$ cat src/rtl/button_pkg.sv
// ============================================================================
// Module : button_pkg
// Desc   : Shared state type and counter-width helpers for button_conditioner.
// Rev    : 1.0
// ============================================================================
`default_nettype none

package button_pkg;

  typedef enum logic [1:0] {
    IDLE      = 2'd0,
    PRESSED   = 2'd1,
    LONG_HELD = 2'd2
  } btn_state_e;

  // Debounce counter must be able to hold the terminal count itself.
  function automatic int dcnt_width(input int debounce_cycles);
    return (debounce_cycles < 2) ? 1 : $clog2(debounce_cycles + 1);
  endfunction

  function automatic int hcnt_width(input int long_press_cycles);
    return (long_press_cycles < 3) ? 1 : $clog2(long_press_cycles);
  endfunction

endpackage

`default_nettype wire

$ cat src/rtl/button_conditioner_sync.sv
// ============================================================================
// Module : sync_ff
// Desc   : Reset-to-0 multi-flop synchroniser for an asynchronous input pad.
// Rev    : 1.0
// ============================================================================
`default_nettype none

module sync_ff #(
  parameter int STAGES = 2
) (
  input  logic clk,
  input  logic reset_n,
  input  logic i_d,
  output logic o_q
);

  logic [STAGES-1:0] r_sync;

  always_ff @(posedge clk or negedge reset_n) begin
    if (!reset_n) begin
      r_sync <= '0;
    end else begin
      r_sync <= {r_sync[STAGES-2:0], i_d};
    end
  end

  assign o_q = r_sync[STAGES-1];

endmodule

`default_nettype wire

$ cat src/rtl/button_conditioner.sv
// ============================================================================
// Module : button_conditioner
// Desc   : Synchronise, debounce and classify a push button into 1-cycle events.
// Rev    : 1.0
// ============================================================================
`default_nettype none

module button_conditioner
  import button_pkg::*;
#(
  parameter int SYNC_STAGES       = 2,
  parameter int DEBOUNCE_CYCLES   = 4,
  parameter int LONG_PRESS_CYCLES = 32
) (
  input  logic clk,
  input  logic reset_n,
  input  logic i_button,
  output logic o_level,
  output logic o_press,
  output logic o_release,
  output logic o_short_press,
  output logic o_long_press
);

  localparam int DW = dcnt_width(DEBOUNCE_CYCLES);
  localparam int HW = hcnt_width(LONG_PRESS_CYCLES);
  localparam logic [DW-1:0] C_DCNT_TERM = DW'(DEBOUNCE_CYCLES);
  localparam logic [HW-1:0] C_HCNT_TERM = HW'(LONG_PRESS_CYCLES - 1);

  logic          w_sync;
  logic          w_toggle;
  logic          w_rise;
  logic          w_fall;
  logic [DW-1:0] r_dcnt;
  logic [HW-1:0] r_hcnt;
  logic          r_level;
  logic          r_press;
  logic          r_release;
  logic          r_short_press;
  logic          r_long_press;
  btn_state_e    r_state;

  sync_ff #(
    .STAGES (SYNC_STAGES)
  ) u_sync (
    .clk     (clk),
    .reset_n (reset_n),
    .i_d     (i_button),
    .o_q     (w_sync)
  );

  // Once the count reaches terminal the level change is committed.
  assign w_toggle = (r_dcnt == C_DCNT_TERM);
  assign w_rise   = w_toggle && !r_level;
  assign w_fall   = w_toggle &&  r_level;

  always_ff @(posedge clk or negedge reset_n) begin
    if (!reset_n) begin
      r_dcnt  <= '0;
      r_level <= 1'b0;
    end else if (w_toggle) begin
      r_dcnt  <= '0;
      r_level <= ~r_level;
    end else if (w_sync != r_level) begin
      r_dcnt  <= r_dcnt + DW'(1);
    end else begin
      r_dcnt  <= '0;
    end
  end

  always_ff @(posedge clk or negedge reset_n) begin
    if (!reset_n) begin
      r_state       <= IDLE;
      r_hcnt        <= '0;
      r_press       <= 1'b0;
      r_release     <= 1'b0;
      r_short_press <= 1'b0;
      r_long_press  <= 1'b0;
    end else begin
      r_press       <= 1'b0;
      r_release     <= 1'b0;
      r_short_press <= 1'b0;
      r_long_press  <= 1'b0;
      case (r_state)
        IDLE: begin
          if (w_rise) begin
            r_state <= PRESSED;
            r_press <= 1'b1;
            r_hcnt  <= '0;
          end
        end
        PRESSED: begin
          // A fall coinciding with the long-press terminal counts as a short press.
          if (w_fall) begin
            r_state       <= IDLE;
            r_release     <= 1'b1;
            r_short_press <= 1'b1;
          end else if (r_hcnt == C_HCNT_TERM) begin
            r_state      <= LONG_HELD;
            r_long_press <= 1'b1;
          end else begin
            r_hcnt <= r_hcnt + HW'(1);
          end
        end
        LONG_HELD: begin
          if (w_fall) begin
            r_state   <= IDLE;
            r_release <= 1'b1;
          end
        end
        default: r_state <= IDLE;
      endcase
    end
  end

  assign o_level       = r_level;
  assign o_press       = r_press;
  assign o_release     = r_release;
  assign o_short_press = r_short_press;
  assign o_long_press  = r_long_press;

endmodule

`default_nettype wire

$ cat config.mk
export PLATFORM = asap7
export DESIGN_NAME = button_conditioner
export DESIGN_NICKNAME = d
export VERILOG_FILES = /design/src/rtl/button_pkg.sv /design/src/rtl/button_conditioner_sync.sv /design/src/rtl/button_conditioner.sv
export SDC_FILE = /design/constraint.sdc
export NUM_CORES = 1
export LEC_CHECK = 0
export BUFFER_PORTS_ARGS = -buffer_cell BUFx2_ASAP7_75t_R
export CORE_MARGIN = 3
export CORE_UTILIZATION = 35
export CORNER = WC
export DETAILED_ROUTE_END_ITERATION = 8
export PLACE_DENSITY = 0.62
export RECOVER_POWER = 25
export SYNTH_ARGS = -nofsm -noshare
export SYNTH_HDL_FRONTEND = slang
export SYNTH_HIERARCHICAL = 1
export SYNTH_MINIMUM_KEEP_SIZE = 0
export SYNTH_SLANG_ARGS = --single-unit
$ cat constraint.sdc
# times in ps, capacitances in fF
create_clock -name clk -period 312 [get_ports clk]
set_input_delay 15.6 -clock clk [delete_from_list [all_inputs] [get_ports clk]]
set_output_delay 15.6 -clock clk [all_outputs]
set_load 1 [all_outputs]
==> run summary <==
## Outcome
* finished, violations left — run status
* negative hold slack, negative setup slack — violated checks

## Worst setup path
* INVx2 > OR4x1 > BUFx3 > AO21x1 > AO21x2 — cell-by-cell trace of the critical path
* 5 — critical path peak fanout
* 372 ps — required time of the worst setup path
* flip-flop — nature of the critical path startpoint
* flip-flop to flip-flop — CP Class
* r_dcnt[1]$_DFF_PN0_ — r2r startpoint
* 388 ps — CP Data Arrival Time
* DFFASRHQNx1 — highest-delay cell along the critical path
* 5 — stages on the worst setup path
* 2 — WP buf/inv
* -16 ps — minimum setup slack among reg-to-reg paths
* flip-flops — family of cells with the greatest summed delay on the critical path
* 103 ps — largest incremental delay on the critical path
* 5 — FF-to-FF path depth
* flip-flop — Critical Path End Type
* r_hcnt[1]$_DFFE_PN0P_ — R2R Path End

## Global route
* 0.0195 — global-route usage over all layers
* 825 — number of global-route vias before repair
* 0 — GRT Residual Overflow
* 0.0430 — M2 GRT Util
* 0.00947 — global routing M4 resource utilization
* M2 — most utilized layer in the global route result
* 357 µm — global-route wire length before repair
* 18 — largest net degree at the start of global routing
* 0.0362 — M3 GRT Util

## Synth
* 12.2 µm² — synthesized area
* 0.152 µm² — mean instance size in the synthesized netlist
* 80 — Mapped Cells
* DFFASRHQNx1 — cell taking the most area after synthesis
* DFFASRHQNx1 53%, AND3x1 5.8%, INVx1 4.3%, NOR2x1 3.6%, AND2x2 2.9% — synth top area cells
* 33 — synthesis warning total
* 0.530 — fraction of synthesized cell area taken by the top area cell type
* 23 — distinct cell type count after synthesis
* 0.530 — sequential area share after synthesis
* 17 — post-synthesis sequential element count

## Floorplan
* 8 — boundary pin count
* 141 µm² — full die area
* 11.9 µm — Die Ht
* 0.386 — starting density of the core
* 20 — Rows
* 31.5 µm² — Placeable Area
* 11.9 µm — Die W

## Timing
* true — RSZ-0062 raised after global routing
* 5 — setup-violating endpoint count in the final report
* 2 — final hold viol count
* -16.2 ps — worst setup margin
* 0.658 — slew margin rel.
* -0.102 ps — worst-case hold slack
* 109 ps — Slew @ Worst Pin
* 5.35 ps — Layout Skew
* 3.05 GHz — highest achievable clock rate
* 0 — Slew Viols, Final
* 1.05 — final clock period utilization by the worst path
* 328 ps — min cycle time layout

## Power and ir drop
* 0.336 — Sequential Power Share
* 0.000183 W — Final Power
* 7510 µV — Peak supply drop
* 0.352 — switch share
* 0.530 — part of the total power dissipated in combinational logic
* 11,100 nW/µm² — Power per Cell Area
* 0.0000645 W — P_sw
* 0.134 — clock group share of total power
* 0.000119 W — internal power component
* 166 nW — Static Leakage

## Finish
* 16.5 µm² — post-route design area
* 0.457 — fraction of final layout cells with drive strength greater than 1
* 0.525 — Finished Core Util
* 0 — ant diodes
* 133 — Nets
* 36.0% — layout-stage area growth over the synthesis result
* 179 — number of fill cells in the layout

## Placement
* 165 µm — DP Wirelength
* -11.5 ps — pre-CTS worst setup slack
* 0.475 — final weighted congestion of routability-driven global placement
* 7 — input/output buffers
* 15.5 µm² — area after detailed placement

## Route
* 0 — number of remaining DRC errors
* 22 — number of violations reported at the end of detailed-routing iteration 0
* 202 µm — DRT Wirelength
* 4.99 — DR vias/cell
* 2 — TritonRoute pass-1 iters
* 0 — remaining number of nets flagged by the antenna check after routing
* 843 — number of vias in the routed layout
* 1.20 µm — routed wire length per instance

## CTS
* BUFx2 — root buffer selected by CTS
* 3 — clock buffers created by TritonCTS
* done — clock tree from TritonCTS
* 43 ps — clock-pin slew on the worst setup and hold paths
* 2 — clk buf depth
* 63 ps — Skew-Pair Late Insertion Delay
* 17 — count of clock tree sinks
* 1 — number of H-tree levels

## Job
* 0 — number of max-cap violations

## Worst hold path
* primary input to async pin — class of the worst hold path

[synthesized netlist by cell type]
library cell,count
OR3x1,3
OA211x2,2
XNOR2x2,2
DFFASRHQNx1,17
OA21x2,3
AND2x2,4
AND3x1,8
INVx1,12
AO31x2,1
BUFx2,2
OR4x1,2
OA22x2,1
AOI21x1,1
XOR2x2,2
AO21x1,4
TIEHIx1,2
NOR3x1,1
INVx3,2
AO21x2,3
OAI21x1,1
NOR2x1,5
AND4x1,1
BUFx6f,1
[worst max-delay path by stage]
stage | end | slack [ps] | start
2_1_floorplan | r_hcnt[1]$_DFFE_PN0P_ | -38 | r_hcnt[1]$_DFFE_PN0P_
3_3_place_gp | r_hcnt[0]$_DFFE_PN0P_ | -10 | r_state[0]$_DFFE_PN0P_
3_5_place_dp | r_hcnt[1]$_DFFE_PN0P_ | -12 | r_dcnt[1]$_DFF_PN0_
4_1_cts | r_hcnt[1]$_DFFE_PN0P_ | -17 | r_hcnt[0]$_DFFE_PN0P_
5_1_grt | r_hcnt[1]$_DFFE_PN0P_ | -25 | r_hcnt[0]$_DFFE_PN0P_
6_report | r_hcnt[1]$_DFFE_PN0P_ | -16 | r_dcnt[1]$_DFF_PN0_
[sequential cells by signal, indices dropped and copies added, names as in the netlist]
name / flops
o_press: 1
o_short_press: 1
u_sync/r_sync: 2
r_dcnt: 3
o_level: 1
r_state: 2
r_hcnt: 5
o_long_press: 1
o_release: 1
[area by class of cell]
| class | count | area [µm²] | share of cell area |
|---|---|---|---|
| clock buffers | 4 | 0.292 | 0.0176 |
| inverters | 14 | 0.685 | 0.0414 |
| multi-input cells | 44 | 4.72 | 0.286 |
| flip-flops and latches | 17 | 6.44 | 0.390 |
| well taps | 40 | 1.17 | 0.0705 |
| tie cells | 17 | 0.744 | 0.0450 |
| repair buffers | 33 | 2.48 | 0.150 |
[per-stage QoR]
step / TNS [ps] / hold WS (ps) / cells
5_1_grt: -134 / 1.19 / 169
3_5_place_dp: -53.3 / 22.7 / 156
4_1_cts: -62.7 / 1.76 / 168
6_report: -66.9 / -0.102 / 169
2_1_floorplan: -138 / -12.6 / 95
3_3_place_gp: -47.6 / 22.4 / 156
[cell usage in the layout, fill, tap and decap left out]
master and instances:
OAI21x1 1, AO31x2 1, INVx2 1, AOI21x1 1, INVx1 11, AO21x2 3
XNOR2x2 2, AND2x2 4, NOR3x1 1, BUFx3 5, BUFx2 32, AND4x1 1
OA22x2 1, OR4x1 2, DFFASRHQNx1 17, AO21x1 4, AND3x1 8, XOR2x2 2
OA21x2 3, NOR2x1 4, INVx3 2, OA211x2 2, TIEHIx1 17, NOR2x2 1
OR3x1 3
[worst min-delay path, stage by stage]
cell   delay, ps
BUFx2         19
BUFx2         22
BUFx2         60
[power groups by stage]
| stage | logic [W] | registers (W) | clock network (W) |
|---|---|---|---|
| final | 0.0000971 | 0.0000616 | 0.0000246 |
| after global routing | 0.000103 | 0.0000626 | 0.0000271 |
| after CTS | 0.0000962 | 0.0000614 | 0.0000253 |
| after detailed placement | 0.0000896 | 0.0000631 | 0 |
| after global placement | 0.0000885 | 0.0000629 | 0 |
| after floorplan | 0.0000616 | 0.0000698 | 0 |
[timing repair]
action / CTS / global route
pin swaps: 3 / 2
setup buffers: 3 / 1
resized for setup: 2 / 4
endpoints found under the hold margin: 18 / 0
hold buffers: 5 / 0
endpoints found under the setup margin: 6 / 8
[cell families after synthesis]
kind of cell | synth area share
compound gates | 0.149
xor+xnor | 0.0528
buf+inv | 0.0791
flops | 0.530
other cells | 0.00719
simple gates | 0.182
[per-layer routing]
layer	vias to the layer above	routed length [µm]
M4	6	18
M2	467	81
M7	-	0
M6	0	0
M1	339	-
M5	0	5
M3	31	96
Note: power is estimated with default switching activity, not from simulation.
